**src/rtl/pdc_pkg.sv**
```systemverilog
// rtl/pdc_pkg.sv - shared state encoding, default length and mask helper for the pattern detector
package pdc_pkg;

    typedef enum logic [1:0] {
        ST_IDLE       = 2'd0,
        ST_CONFIGURED = 2'd1,
        ST_RUN        = 2'd2,
        ST_DONE       = 2'd3
    } state_t;

    localparam int PDC_MAX_LEN = 8;
    localparam int MASK_W      = 16;

    // Mask with the low len bits set; wide enough for the largest legal pattern.
    function automatic logic [MASK_W-1:0] len_mask(input logic [4:0] len);
        logic [MASK_W-1:0] m;
        m = '0;
        for (int i = 0; i < MASK_W; i++) begin
            if (5'(i) < len) begin
                m[i] = 1'b1;
            end
        end
        return m;
    endfunction

endpackage

```
**src/rtl/pattern_matcher.sv**
```systemverilog
// rtl/pattern_matcher.sv - history shift register, saturating seen counter and masked comparator
module pattern_matcher
    import pdc_pkg::*;
#(
    parameter int MAX_LEN = PDC_MAX_LEN,
    parameter int LEN_W   = $clog2(MAX_LEN) + 1
) (
    input  logic               clock,
    input  logic               reset,
    input  logic               clear,
    input  logic               shift,
    input  logic               in,
    input  logic [MAX_LEN-1:0] pattern,
    input  logic [LEN_W-1:0]   len,
    output logic               hit
);

    logic [MAX_LEN-1:0] hist;
    logic [MAX_LEN-1:0] hist_next;
    logic [LEN_W-1:0]   seen;
    logic [LEN_W:0]     seen_inc;
    logic [MASK_W-1:0]  mask;
    logic [MASK_W-1:0]  hist_ext;
    logic [MASK_W-1:0]  pat_ext;

    assign hist_next = {hist[MAX_LEN-2:0], in};
    assign seen_inc  = {1'b0, seen} + 1'b1;
    assign mask      = len_mask(5'(len));
    assign hist_ext  = MASK_W'(hist_next);
    assign pat_ext   = MASK_W'(pattern);

    // Compare against the post-shift history so the match is known in the sampling cycle.
    assign hit = shift
              && (seen_inc >= (LEN_W+1)'(len))
              && (((hist_ext ^ pat_ext) & mask) == '0);

    always_ff @(posedge clock or negedge reset) begin
        if (!reset) begin
            hist <= '0;
            seen <= '0;
        end else if (clear) begin
            hist <= '0;
            seen <= '0;
        end else if (shift) begin
            hist <= hist_next;
            if (seen != LEN_W'(MAX_LEN)) begin
                seen <= seen + 1'b1;
            end
        end
    end

endmodule

```
**src/rtl/pattern_detector_ctrl.sv**
```systemverilog
// rtl/pattern_detector_ctrl.sv - config handshake, run control and match counting around pattern_matcher
module pattern_detector_ctrl
    import pdc_pkg::*;
#(
    parameter int MAX_LEN = PDC_MAX_LEN,
    parameter int LEN_W   = $clog2(MAX_LEN) + 1,
    parameter int CNT_W   = 8
) (
    input  logic               clock,
    input  logic               reset,
    input  logic               cfg_valid,
    output logic               cfg_ready,
    input  logic [MAX_LEN-1:0] cfg_pattern,
    input  logic [LEN_W-1:0]   cfg_len,
    input  logic [CNT_W-1:0]   cfg_target,
    output logic               cfg_err,
    input  logic               start,
    input  logic               abort,
    input  logic               in,
    input  logic               in_valid,
    output logic               out,
    output logic [CNT_W-1:0]   match_count,
    output logic               busy,
    output logic               done
);

    state_t state;
    state_t state_nxt;

    logic [MAX_LEN-1:0] pat_q;
    logic [LEN_W-1:0]   len_q;
    logic [CNT_W-1:0]   tgt_q;

    logic               cfg_fire;
    logic               cfg_len_ok;
    logic               cfg_take;
    logic               cfg_rej;
    logic               run_go;
    logic               shift;
    logic               hit;
    logic [CNT_W-1:0]   cnt_inc;
    logic               target_hit;

    assign cfg_ready  = (state != ST_RUN);
    assign cfg_fire   = cfg_valid && cfg_ready;
    assign cfg_len_ok = (cfg_len != '0) && (cfg_len <= LEN_W'(MAX_LEN));
    assign cfg_take   = cfg_fire && cfg_len_ok;
    assign cfg_rej    = cfg_fire && !cfg_len_ok;

    // An accepted config in the same cycle as start takes precedence.
    assign run_go = start && !cfg_take
                 && ((state == ST_CONFIGURED) || (state == ST_DONE));

    assign shift = (state == ST_RUN) && in_valid && !abort;

    assign cnt_inc    = (match_count == '1) ? match_count : match_count + 1'b1;
    assign target_hit = hit && (tgt_q != '0) && (cnt_inc == tgt_q);

    assign busy = (state == ST_RUN);
    assign done = (state == ST_DONE);

    pattern_matcher #(
        .MAX_LEN (MAX_LEN),
        .LEN_W   (LEN_W)
    ) u_matcher (
        .clock   (clock),
        .reset   (reset),
        .clear   (run_go),
        .shift   (shift),
        .in      (in),
        .pattern (pat_q),
        .len     (len_q),
        .hit     (hit)
    );

    always_comb begin
        state_nxt = state;
        case (state)
            ST_IDLE: begin
                if (cfg_take) state_nxt = ST_CONFIGURED;
            end
            ST_CONFIGURED: begin
                if (run_go) state_nxt = ST_RUN;
            end
            ST_RUN: begin
                if (abort)           state_nxt = ST_CONFIGURED;
                else if (target_hit) state_nxt = ST_DONE;
            end
            ST_DONE: begin
                if (cfg_take)    state_nxt = ST_CONFIGURED;
                else if (run_go) state_nxt = ST_RUN;
            end
            default: state_nxt = ST_IDLE;
        endcase
    end

    always_ff @(posedge clock or negedge reset) begin
        if (!reset) begin
            state <= ST_IDLE;
        end else begin
            state <= state_nxt;
        end
    end

    always_ff @(posedge clock or negedge reset) begin
        if (!reset) begin
            pat_q <= '0;
            len_q <= '0;
            tgt_q <= '0;
        end else if (cfg_take) begin
            pat_q <= cfg_pattern;
            len_q <= cfg_len;
            tgt_q <= cfg_target;
        end
    end

    always_ff @(posedge clock or negedge reset) begin
        if (!reset) begin
            out         <= 1'b0;
            cfg_err     <= 1'b0;
            match_count <= '0;
        end else begin
            out     <= hit;
            cfg_err <= cfg_rej;
            if (run_go) begin
                match_count <= '0;
            end else if (hit) begin
                match_count <= cnt_inc;
            end
        end
    end

endmodule

```
**config.mk**
```make
export PLATFORM = asap7
export DESIGN_NAME = pattern_detector_ctrl
export DESIGN_NICKNAME = d
export VERILOG_FILES = /design/src/rtl/pdc_pkg.sv /design/src/rtl/pattern_matcher.sv /design/src/rtl/pattern_detector_ctrl.sv
export SDC_FILE = /design/constraint.sdc
export NUM_CORES = 1
export LEC_CHECK = 0
export BUFFER_PORTS_ARGS = -buffer_cell BUFx3_ASAP7_75t_R
export CAP_MARGIN = 40
export CORE_MARGIN = 2.5
export CORE_UTILIZATION = 50
export CORNER = WC
export DETAILED_ROUTE_END_ITERATION = 16
export GPL_ROUTABILITY_DRIVEN = 0
export GPL_TIMING_DRIVEN = 0
export PLACE_DENSITY_LB_ADDON = 0.3
export SLEW_MARGIN = 25
export SYNTH_ARGS = -nofsm -noshare
export SYNTH_HDL_FRONTEND = slang
export SYNTH_SLANG_ARGS = --single-unit
```
**constraint.sdc**
```tcl
# times in ps, capacitances in fF
create_clock -name clock -period 770 [get_ports clock]
set_input_delay 0 -clock clock [delete_from_list [all_inputs] [get_ports clock]]
set_output_delay 0 -clock clock [all_outputs]
set_load 1 [all_outputs]
```
**Word-level counts from Yosys, hierarchy flattened**

Index checks and enable logic that the tools add are counted.

- Register bits after elaboration: 43
- Input port bits: 27

- $add $sub $neg: 3
- $lt $le $gt $ge: 17
- Equal/unequal tests: 9
- Mux-type cells: 29
- Bitwise operators: 2
- Reduce and logical (&&, ||, !) cells: 25

Operators by type and width:

| cell | number |
|---|---|
| less-than comparator 4 bit (first input constant) | 7 |
| 2-to-1 mux 8 bit | 3 |
| AND 16 x 15 -> 16 bit | 1 |
| zero test 16 bit | 1 |
| less-than comparator 3 x 4 -> 1 bit (first input constant) | 4 |
| 2-to-1 mux 1 bit | 15 |
| 2-to-1 mux 7 bit | 2 |
| logical AND 1 bit | 12 |
| 2-to-1 mux 4 bit | 3 |
| 2-to-1 mux 2 bit | 5 |
| adder 8 x 1 -> 8 bit (second input constant) | 1 |
| equality test 8 bit | 1 |
| equality test 8 bit (second input constant) | 1 |
| less-than comparator 1 x 4 -> 1 bit (first input constant) | 2 |
| less-than comparator 2 x 4 -> 1 bit (first input constant) | 2 |
| case mux 2 bit (4 select lines) | 1 |
| nonzero test 8 bit | 1 |
| bitwise XOR 8 bit | 1 |
| nonzero test 2 bit | 3 |
| adder 4 x 1 -> 5 bit (second input constant) | 1 |
| >= comparator 5 x 4 -> 1 bit | 1 |
| adder 4 x 1 -> 4 bit (second input constant) | 1 |
| equality test 2 bit (second input constant) | 2 |
| less-or-equal comparator 4 bit (second input constant) | 1 |
| other kinds (9) | 13 |

**Depth between registers and ports, before layout**

Gate-level depths: netlist of the first run.

- Depth in word-level cells: 10
- Depth in mapped cells: 9
- Mapped depth without buffers: 6

**Hierarchy**

Synthesis of the first run repeated with hierarchy kept, for this count alone.

- Cell total of the unflattened synthesis: 301
- Area, all modules: 39.964 µm²

By module, submodules not included:

| module | times used | cells an instance | area an instance (µm²) |
|---|---|---|---|
| pattern_detector_ctrl | 1 | 205 | 27.702 |
| pattern_matcher | 1 | 96 | 12.262 |

**Worst setup path before layout of the first run**

No wires, ideal clock.

- Path kind: flip-flop to flip-flop
- From: register match_count[0]
- To: register state[0]
- Library setup time: 33.0 ps
- Arrival time: 455.3 ps
- Required time: 737.0 ps
- Setup slack: 281.8 ps
- Stages on the path, launching flop included: 10
- Path buffers: 3
- Clock period less this slack: 488.2 ps
- Cell sequence: DFFASRHQNx1 -> BUFx6f -> OR4x1 -> BUFx6f -> OR4x1 -> NAND2x1 -> XNOR2x1 -> AND5x2 -> AO32x1 -> BUFx3

- Word-level cells in the longest chain between the ends: 6
- Elaborated cells on any way between the ends: 7
- Classes of those cells: add/sub: 1; eq/ne: 3; mux: 1; reduce/logical: 2

Ends and longest elaborated chain:

| what | line | source |
|---|---|---|
| from (decl) | pattern_detector_ctrl.sv:22 | `output logic [CNT_W-1:0] match_count,` |
| from (signal assigned) | pattern_detector_ctrl.sv:128 | `match_count <= cnt_inc;` |
| adder 8 x 1 -> 8 bit / equality test 8 bit (equally long branches) | pattern_detector_ctrl.sv:56 | `assign cnt_inc = (match_count == '1) ? match_count : match_count + 1'b1;` |
| 2-to-1 mux 8 bit (*) | pattern_detector_ctrl.sv:56 |  |
| equality test 8 bit (*) | pattern_detector_ctrl.sv:57 | `assign target_hit = hit && (tgt_q != '0) && (cnt_inc == tgt_q);` |
| logical AND 1 bit (*) | pattern_detector_ctrl.sv:57 |  |
| inequality test 3 x 2 -> 1 bit (no source line) (*) | -- |  |
| AND reduction 2 bit (no source line) (*) | -- |  |
| to (signal assigned) | pattern_detector_ctrl.sv:101 | `state <= state_nxt;` |
| to (decl) | pattern_detector_ctrl.sv:27 | `state_t state;` |

Mark *: on every way between the ends. The rest lies on a longest branch, timed or not.
A chain may end at the register's enable or synchronous reset.

**Final worst setup path of the first run**

- From: register len_q[2]
- To: register match_count[6]

- Word-level cells in the longest chain between the ends: 6
- Elaborated cells on any way between the ends: 36
- Classes of those cells: order compare: 16; mux: 15; bitwise: 1; reduce/logical: 4

Ends and longest elaborated chain:

| what | line | source |
|---|---|---|
| from (decl) | pattern_detector_ctrl.sv:31 | `logic [LEN_W-1:0] len_q;` |
| from (signal assigned) | pattern_detector_ctrl.sv:112 | `len_q <= cfg_len;` |
| less-than comparator 1 x 4 -> 1 bit (tied with other cells) | pdc_pkg.sv:19 | `if (5'(i) < len) begin` |
| 2-to-1 mux 1 bit | pdc_pkg.sv:19 |  |
| AND 16 x 15 -> 16 bit | pattern_matcher.sv:35 | `&& (((hist_ext ^ pat_ext) & mask) == '0);` |
| zero test 16 bit | pattern_matcher.sv:35 |  |
| logical AND 1 bit (*) | pattern_matcher.sv:35 |  |
| net hit | pattern_detector_ctrl.sv:40 | `logic hit;` |
| nonzero test 2 bit (no source line) (*) | -- |  |

Mark *: on every way through the listed nets, which the timed path passes. The rest lies on a longest branch.

==> key figures, run 1 <==
Run status
  – Result of the run: completed

Critical path
  – Register-to-Register Setup Slack: 252 ps
  – Cell Chain, Critical Path: INVx1 -> OA211x2 -> OA211x2 -> AOI22x1 -> NOR2x2 -> OA211x2 -> BUFx6f
  – Critical path endpoint category: register
  – Critical path's top delay family: compound AO/OA/AOI/OAI gates
  – Endpoint required time on the critical path: 861 ps
  – Critical setup path kind: reg -> reg
  – Launch point of the critical path: len_q[2]
  – Slowest CP cell: DFFASRHQNx1
  – Depth of the worst register-to-register path: 7
  – Endpoint of the most critical register-to-register path: match_count[6]
  – Source of the worst register-to-register timing path: len_q[2]
  – Data arrival time of the critical path: 609 ps
  – Most prevalent standard cell on the critical path: OA211x2
  – CP peak stage delay: between 100 and 150 ps
  – Kind of start point of the critical path: register
  – Maximum fanout encountered on the critical timing path: 10
  – Crit path depth: 7
  – Worst path bufs/invs: 2
  – Endpoint of the worst setup timing path: match_count[6]

STA
  – RSZ-0062 raised after global routing: no
  – Setup TNS: 0 ps
  – Slew @ Worst Pin: 125 ps
  – Setup ws final: 252 ps
  – Final-report setup violation count: 0
  – Min Tclk post-route: 518 ps
  – Achievable Freq: 1930 MHz
  – Worst relative slew slack: 60.9%
  – Final Hold Viols: 0
  – Total count of max-transition violations in the final report: 0
  – Final period utilization: 67.2%
  – Clk_skew: 8.37 ps
  – Worst hold slack: 6.00 ps

Place
  – HPWL after detailed placement: ~570 um
  – Placed inst area: 45.4 sq um
  – Dpl cells: 411
  – Post-placement setup slack: 257 ps
  – Buffers added on ports: 39

Die
  – Number of ports placed on the die boundary: 40
  – Site Rows: 31
  – Die boundary width: 13.8 um
  – Starting density of the core: 52.6%
  – Core Box Area: approximately 73 sq um
  – Die footprint: 189 sq um
  – Chip Height: between 10 and 15 um

Clock network
  – Num Clock Sinks: 43
  – Number of buffers on the longest clock path: 2
  – Latest clock arrival within the worst-skew pair: about 83 ps
  – H-tree levels: 2
  – Number of buffers created by CTS: 5
  – Clock transition at the registers of the reported paths: 62 ps
  – Post-CTS repair timing setup buffer count: 0
  – Clock tree root driver cell: BUFx2
  – CTS tree: built

Synth
  – Mapped Cells: 268
  – Cell type contributing the most total cell area after synthesis: DFFASRHQNx1
  – Number of warnings printed during yosys synthesis: 1
  – Area share of the leading cell type in the synthesized netlist: 42.6%
  – Average instance area after synthesis: about 0.14 sq um
  – Main area contributors after synthesis: DFFASRHQNx1, AO21x1, NOR2x1, XNOR2x2, OA211x2
  – Register area share after synthesis: 42.6%
  – Post-synthesis register bit count: 43
  – Mapped cell area: 38.3 sq um
  – Synth unique cells: 34

Routing
  – Routed WL: 814 um
  – Via total after detailed routing: 2,971
  – Number of design rule violations left after detail routing: 0
  – Antenna violation net count after detailed routing: 0
  – Number of iterations in the first detailed-routing pass: 4
  – WL/cell: 1.65 um
  – Number of violations reported at the end of detailed-routing iteration 0: 65
  – Vias per Instance: 6.01

Global routing
  – Via count of the first global-routing pass: 2,815
  – Sum of overflow across all layers after global routing: 0
  – Grt M3 use: 9.96%
  – Pin count of the biggest net entering global routing: 44
  – Global route hottest layer: M2
  – GRT M2 Usage: 12.1%
  – Global router's overall resource usage: 5.26%
  – First-pass GRT wire length: 1.35 mm
  – M4 capacity usage during global routing: 1.99%

Cells and area
  – Post-layout instance area: 51.7 sq um
  – Util after Layout: 71.1%
  – N_diodes: 0
  – Number of nets in the final layout: 458
  – Area growth from synthesis to layout: 35.0%
  – Number of non-filler instances in the completed layout: 494
  – Most frequent cells in the layout: BUFx2, DFFASRHQNx1, TIEHIx1
  – Most frequent standard cell in the layout excluding fill and tap cells: BUFx2
  – Fraction of final layout cells sized beyond drive strength 1: about 46%

Run
  – Max Cap Violations: 0

Power and ir drop
  – Areal power density over the cells: around 4700 mW/mm^2
  – Largest voltage drop on the vdd net: 1370 uV
  – Total power after layout: 0.242 mW
  – Leakage: 563 nW

Worst hold path
  – Number of instances on the worst hold path: 5
  – Worst Hold Class: in -> reg
[metal layers]
layer  routed length (um)  vias up
M6                      0        0
M1                      -     1182
M7                      0        -
M2                    320     1604
M5                     30        0
M4                     83       23
M3                    380      162
[how the worst min path moves through the flow]
stage | from | end | slack [ps]
2_1_floorplan | reset | cfg_err | -28
3_3_place_gp | cfg_pattern[6] | pat_q[6] | 34
3_5_place_dp | cfg_pattern[6] | pat_q[6] | 34
4_1_cts | cfg_len[3] | cfg_err | 5
5_1_grt | cfg_len[3] | cfg_err | 3
6_report | cfg_len[3] | cfg_err | 6
[repair_timing]
action / in CTS / in global routing
endpoints found under the hold margin: 72 / 0
setup endpoints to repair: 0 / 0
hold buffers: 75 / 0
[registers in the layout, summed over array words and instances (netlist names)]
signal,cells
state,2
u_matcher.seen,4
len_q,4
match_count,8
pat_q,8
u_matcher.hist,7
out,1
cfg_err,1
tgt_q,8
[logic make-up after synthesis]
group / synth area share, %
simple gates: 21.5
xor+xnor: 7.16
compound gates: 19.6
fa+ha+maj: 0.343
flops: 42.6
other cells: 0.114
buf+inv: 8.64
[tightest hold or removal path: stages]
cell    delay, ps
BUFx2          19
BUFx3          23
XOR2x2         37
NOR2x1         15
BUFx2          27
[area by class of cell]
type	instances	area, sq um
tie	43	1.88
clock inverter	1	0.0729
timing repair buffer	114	8.95
fill	384	21.1
buffer	22	2.06
tap	62	1.81
sequential	43	16.3
multi-input combinational	174	18.6
inverter	28	1.25
clock buffer	7	0.744
[Yosys cell counts]
cell,number
BUFx3,1
AND5x2,1
TIEHIx1,1
MAJx2,1
NOR2x2,2
INVx2,2
INVx1,26
NOR2x1,25
XOR2x2,4
AND4x1,3
XNOR2x2,12
NOR3x1,1
BUFx2,15
NAND2x1,14
OR5x1,1
OAI21x1,4
BUFx6f,6
XNOR2x1,1
AO32x1,2
AND3x1,8
OR4x1,5
AO21x1,33
OAI22x1,2
OA21x2,6
OR2x2,8
AOI22x1,1
DFFASRHQNx1,43
AOI21x1,2
NAND3x1,1
AND2x2,4
AOI221x1,5
OA211x2,14
OR3x1,13
AND5x1,1
[power breakdown]
group | total [mW] | internal [mW] | switching, mW
combinational | 0.128 | 0.0755 | 0.0519
sequential | 0.0841 | 0.0671 | 0.0168
clock | 0.0305 | 0.0134 | 0.0171
Note: power is estimated with default switching activity, not from simulation.
==> inputs of run 2 (changes only) <==
clock period = 520 ps   (was 770 ps; I/O delays follow)
==> key figures, run 2 (synthesized netlist as in run 1, its figures left out) <==
Cells and area
  – Largest registers in the final layout: match_count x8, pat_q x8, tgt_q x8 (unchanged)
  – Filler Cells Inserted: 376 (was 384)
  – Area growth from synthesis to layout: 38.3% (was 35.0%)
  – N_diodes: 0 (unchanged)
  – Sequential cell area: 16.3 sq um (unchanged)
  – Most frequent cells in the layout: BUFx2, DFFASRHQNx1, TIEHIx1 (unchanged)
  – Most frequent standard cell in the layout excluding fill and tap cells: BUFx2 (unchanged)
  – Number of nets in the final layout: 473 (was 458)
  – Area of combinational cells with multiple inputs: 18.6 sq um (unchanged)
  – Fraction of final layout cells sized beyond drive strength 1: 47.7% (was 45.8%)
  – Number of non-filler instances in the completed layout: 509 (was 494)

Critical path
  – Kind of start point of the critical path: register (unchanged)
  – Slowest CP cell: DFFASRHQNx1 (unchanged)
  – Data arrival time of the critical path: 575 ps (was 609 ps)
  – Depth of the worst register-to-register path: 8 (was 7)
  – CP peak stage delay: 130 ps (was 137 ps)
  – Critical setup path kind: reg -> reg (unchanged)
  – Critical path endpoint category: register (unchanged)
  – Endpoint required time on the critical path: 584 ps (was 861 ps)
  – Cell Chain, Critical Path: OR4x1 -> BUFx6f -> OR4x1 -> NAND2x1 -> XNOR2x1 -> AND5x2 -> AO32x1 -> BUFx3 (was INVx1 -> OA211x2 -> OA211x2 -> AOI22x1 -> NOR2x2 -> OA211x2 -> BUFx6f)
  – Maximum fanout encountered on the critical timing path: 6 (was 10)
  – Most prevalent standard cell on the critical path: OR4x1 (was OA211x2)

Clock network
  – Latest clock arrival within the worst-skew pair: 83 ps (about the same)
  – Number of buffers on the longest clock path: 2 (unchanged)
  – Clock tree root driver cell: BUFx2 (unchanged)
  – Clock transition at the registers of the reported paths: 60 ps (was 62 ps)
  – CTS tree: built (unchanged)
  – H-tree levels: 2 (unchanged)
  – Number of buffers created by CTS: 5 (unchanged)
  – Num Clock Sinks: 43 (unchanged)

Place
  – Buffers added on ports: 39 (unchanged)
  – Dpl cells: 411 (unchanged)
  – Post-placement setup slack: 6.68 ps (was 257 ps)
  – HPWL after detailed placement: 569 um (unchanged)

Routing
  – Number of iterations in the first detailed-routing pass: 3 (was 4)
  – Number of violations reported at the end of detailed-routing iteration 0: 92 (was 65)
  – WL/cell: 1.63 um (was 1.65 um)
  – Routed WL: 832 um (was 814 um)
  – Antenna violation net count after detailed routing: 0 (unchanged)
  – Via total after detailed routing: 3,049 (was 2,971)
  – Vias per Instance: 5.99 (was 6.01)
  – Number of design rule violations left after detail routing: 0 (unchanged)

Die
  – Core Box Area: 72.8 sq um (unchanged)
  – Number of ports placed on the die boundary: 40 (unchanged)
  – Site Rows: 31 (unchanged)
  – Starting density of the core: 52.6% (unchanged)
  – Chip Height: 13.8 um (unchanged)
  – Die boundary width: 13.8 um (unchanged)
  – Die footprint: 189 sq um (unchanged)

Global routing
  – Global router's overall resource usage: 5.26% (unchanged)
  – Grt M3 use: 9.96% (unchanged)
  – Global route hottest layer: M2 (unchanged)
  – Via count of the first global-routing pass: 2,815 (unchanged)
  – GRT M2 Usage: 12.1% (unchanged)
  – Pin count of the biggest net entering global routing: 44 (unchanged)
  – First-pass GRT wire length: 1.35 mm (unchanged)
  – Sum of overflow across all layers after global routing: 0 (unchanged)
  – M4 capacity usage during global routing: 1.99% (unchanged)

STA
  – Achievable Freq: 1960 MHz (was 1930 MHz)
  – Total count of max-transition violations in the final report: 0 (unchanged)
  – Worst relative slew slack: 63.7% (was 60.9%)
  – Final-report setup violation count: 0 (unchanged)
  – Final period utilization: 98.3% (was 67.2%)
  – Setup ws final: 8.94 ps (was 252 ps)
  – Final Hold Viols: 0 (unchanged)
  – Min Tclk post-route: 511 ps (was 518 ps)
  – Clk_skew: 8.44 ps (was 8.37 ps)
  – Slew @ Worst Pin: 116 ps (was 125 ps)
  – Worst hold slack: 6.57 ps (was 6.00 ps)

Worst hold path
  – Number of instances on the worst hold path: 5 (unchanged)
  – Worst Hold Class: in -> reg (unchanged)

Power and ir drop
  – Leakage: 590 nW (was 563 nW)
  – Areal power density over the cells: 6860 mW/mm^2 (was 4690 mW/mm^2)
  – Largest voltage drop on the vdd net: 2080 uV (was 1370 uV)

Run
  – Max Cap Violations: 0 (unchanged)

Run status
  – Result of the run: completed (unchanged)
[run 2: layer usage]
metal  routed length (um)  share of wire (%)
M2                    324                 39
M3                    390                 47
M4                     87                 10
M5                     29                3.5
M6                      0                  0
M7                      0                  0
[run 2: path summary, 6_finish.rpt]
path,from,endpoint,slack (ps)
max,match_count[1],state[0],9
min,cfg_len[3],cfg_err,7
max reg2reg,match_count[1],state[0],9
min reg2reg,match_count[4],match_count[4],112
max in group asynchronous,reset,u_matcher.hist[2],451
min in group asynchronous,reset,match_count[1],21
[run 2: final cells by class]
class | count | share of cell area, %
Tie cell | 43 | 3.55
Sequential cell | 43 | 30.8
Inverter | 28 | 2.37
Tap cell | 62 | 3.41
Multi-Input combinational cell | 174 | 35.2
Clock buffer | 7 | 1.40
Buffer | 22 | 3.88
Timing Repair Buffer | 129 | 19.2
Clock inverter | 1 | 0.138
[run 2: timing repair]
action / CTS / global route
endpoints found under the setup margin: 0 / 3
setup buffers: 0 / 15
hold endpoints to repair: 72 / 0
hold buffers: 75 / 0
[run 2: worst max-delay path: cells and delay by family, from the launching register on]
kind | cells | cell delay, ps
and+or+nand+nor | 4 | 227
AOI/OAI and AO/OA | 1 | 37
DFF | 1 | 130
xor gates and xnor gates | 1 | 37
buffers and inverters | 2 | 60
[run 2: report_power, final]
group / total, mW / internal [mW] / switching [mW] / leakage (nW)
Sequential: 0.123 / 0.0994 / 0.0237 / 90.6
Clock: 0.0450 / 0.0198 / 0.0252 / 13.3
Combinational: 0.195 / 0.115 / 0.0792 / 486
[run 2: stage by stage]
| step | area (sq um) | TNS, ps | util [%] | power [mW] |
|---|---|---|---|---|
| 6_report | 53.0 | 0 | 72.8 | 0.363 |
| 3_5_place_dp | 45.4 | 0 | 62.3 | 0.291 |
| 5_1_grt | 53.0 | -2.40 | 72.8 | 0.377 |
| 4_1_cts | 51.7 | 0 | 71.1 | 0.358 |
| 3_3_place_gp | 45.4 | 0 | 62.3 | 0.288 |
| 2_1_floorplan | 40.1 | 0 | - | 0.264 |
==> inputs of run 3 (changes only) <==
GPL_TIMING_DRIVEN = not set   (was 0)
==> key figures, run 3 (synthesized netlist as in run 1, its figures left out) <==
Place
  – Buffers added on ports: 39 (unchanged)
  – HPWL after detailed placement: 573 um (was 569 um)
  – Dpl cells: 400 (was 411)
  – Placed inst area: 44.1 sq um (was 45.4 sq um)

STA
  – Setup TNS: 0 ps (unchanged)
  – Slew @ Worst Pin: 182 ps (was 116 ps)
  – Worst hold slack: 1.95 ps (was 6.57 ps)
  – Final-report setup violation count: 0 (unchanged)
  – Final period utilization: 95.7% (was 98.3%)
  – RSZ-0062 raised after global routing: no
  – Clk_skew: 10.2 ps (was 8.44 ps)
  – Min Tclk post-route: 497 ps (was 511 ps)
  – Achievable Freq: 2010 MHz (was 1960 MHz)
  – Total count of max-transition violations in the final report: 0 (unchanged)
  – Final Hold Viols: 0 (unchanged)
  – Worst relative slew slack: 43.1% (was 63.7%)

Cells and area
  – Largest registers in the final layout: match_count x8, pat_q x8, tgt_q x8 (unchanged)
  – Most frequent standard cell in the layout excluding fill and tap cells: BUFx2 (unchanged)
  – Fraction of final layout cells sized beyond drive strength 1: 44.5% (was 47.7%)
  – Number of nets in the final layout: 448 (was 473)
  – Most frequent cells in the layout: BUFx2, DFFASRHQNx1, TIEHIx1 (unchanged)
  – Post-layout instance area: 50.5 sq um (was 53.0 sq um)
  – N_diodes: 0 (unchanged)
  – Area growth from synthesis to layout: 31.7% (was 38.3%)
  – Number of non-filler instances in the completed layout: 484 (was 509)
  – Filler Cells Inserted: 400 (was 376)

Routing
  – Antenna violation net count after detailed routing: 0 (unchanged)
  – Number of violations reported at the end of detailed-routing iteration 0: 120 (was 92)
  – Routed wl M4: 83 um (was 87 um)
  – Vias per Instance: 6.12 (was 5.99)
  – Number of design rule violations left after detail routing: 0 (unchanged)
  – WL/cell: 1.65 um (was 1.63 um)
  – Routed WL: 799 um (was 832 um)
  – Number of iterations in the first detailed-routing pass: 2 (was 3)
  – Via total after detailed routing: 2,962 (was 3,049)
  – Amount of wire on M3 after detailed routing: 374 um (was 390 um)
  – M2 Routed Length: 307 um (was 324 um)

Die
  – Die footprint: 189 sq um (unchanged)
  – Starting density of the core: 52.6% (unchanged)
  – Site Rows: 31 (unchanged)
  – Number of ports placed on the die boundary: 40 (unchanged)
  – Core Box Area: 72.8 sq um (unchanged)
  – Chip Height: 13.8 um (unchanged)
  – Die boundary width: 13.8 um (unchanged)

Power and ir drop
  – Areal power density over the cells: 6810 mW/mm^2 (was 6860 mW/mm^2)
  – Largest voltage drop on the vdd net: 2290 uV (was 2080 uV)
  – Total power after layout: 0.344 mW (was 0.363 mW)
  – Leakage: 524 nW (was 590 nW)

Critical path
  – Endpoint of the most critical register-to-register path: match_count[6] (was state[0])
  – Launch point of the critical path: len_q[3] (was match_count[1])
  – Register-to-Register Setup Slack: 23 ps (was 9 ps)
  – Depth of the worst register-to-register path: 6 (was 8)
  – Maximum fanout encountered on the critical timing path: 10 (was 6)
  – Data arrival time of the critical path: 553 ps (was 575 ps)
  – Endpoint required time on the critical path: 576 ps (was 584 ps)
  – Source of the worst register-to-register timing path: len_q[3] (was match_count[1])
  – Endpoint of the worst setup timing path: match_count[6] (was state[0])
  – Critical path endpoint category: register (unchanged)
  – Critical setup path kind: reg -> reg (unchanged)
  – Kind of start point of the critical path: register (unchanged)

Global routing
  – First-pass GRT wire length: 1.32 mm (was 1.35 mm)
  – Via count of the first global-routing pass: 2,771 (was 2,815)
  – Pin count of the biggest net entering global routing: 44 (unchanged)
  – Sum of overflow across all layers after global routing: 0 (unchanged)
  – Global router's overall resource usage: 5.14% (was 5.26%)

Clock network
  – Count of hold-fix buffers inserted at cts: 76 (was 75)
  – Post-CTS repair timing setup buffer count: 0 (unchanged)
  – Clock tree root driver cell: BUFx2 (unchanged)
  – Num Clock Sinks: 43 (unchanged)
  – CTS tree: built (unchanged)
  – H-tree levels: 2 (unchanged)
  – Number of buffers created by CTS: 5 (unchanged)
  – Clock transition at the registers of the reported paths: 67 ps (was 60 ps)
  – Latest clock arrival within the worst-skew pair: 84 ps (was 83 ps)
  – Number of buffers on the longest clock path: 2 (unchanged)

Worst hold path
  – Worst Hold Class: in -> reg (unchanged)

Run
  – Max Cap Violations: 0 (unchanged)

Run status
  – Result of the run: completed (unchanged)
-- run 3: cell types whose count changed in the layout (fill, tap and decap cells not counted) --
cell / change
INVx5: +1
INVx4: +1
BUFx2: -17
INVx3: -1
BUFx6f: -8
BUFx10: -1
-- run 3: worst min-delay path by stage --
stage	from	end	slack (ps)	cells past startpoint
5_1_grt	cfg_len[3]	cfg_err	0.2	5
2_1_floorplan	reset	cfg_err	-28	0
6_report	cfg_len[3]	cfg_err	2	5
3_3_place_gp	cfg_target[5]	tgt_q[5]	34	2
4_1_cts	cfg_len[3]	cfg_err	0.5	5
3_5_place_dp	cfg_target[5]	tgt_q[5]	35	2
-- run 3: worst max-delay path, cell delays in order, from the launching register on --
cell and delay (ps):
DFFASRHQNx1 135, INVx1 49, MAJx2 54, OA211x2 55, AO21x1 65, NOR2x2 55
OA211x2 54
-- run 3: layout make-up --
type / count / area, sq um / share of cell area, %
Clock buffer: 6 / 0.539 / 1.07
Clock inverter: 2 / 0.190 / 0.376
Inverter: 28 / 1.25 / 2.48
Multi-Input combinational cell: 174 / 18.6 / 37.0
Sequential cell: 43 / 16.3 / 32.3
Tap cell: 62 / 1.81 / 3.58
Tie cell: 43 / 1.88 / 3.73
Timing Repair Buffer: 126 / 9.84 / 19.5
-- run 3: layer usage --
metal	track usage (%)	vias up	share of wire, %
M4	1.89	24	10
M5	1.55	0	4.0
M7	0	-	0
M6	0	0	0
M3	9.91	153	47
M2	11.7	1621	38
M1	-	1164	-
-- run 3: through the flow --
| step | worst slack, ps | util [%] |
|---|---|---|
| 6_report | 22.6 | 69.3 |
| 5_1_grt | 12.3 | 69.3 |
| 3_3_place_gp | 47.3 | 60.6 |
| 3_5_place_dp | 43.4 | 60.6 |
| 4_1_cts | 29.3 | 69.3 |
| 2_1_floorplan | 31.8 | - |
-- run 3: report_power, final --
| group | internal (mW) | total (mW) | switching [mW] |
|---|---|---|---|
| clock | 0.0148 | 0.0412 | 0.0264 |
| combinational | 0.103 | 0.177 | 0.0729 |
| sequential | 0.0994 | 0.126 | 0.0266 |
| total | 0.217 | 0.344 | 0.126 |
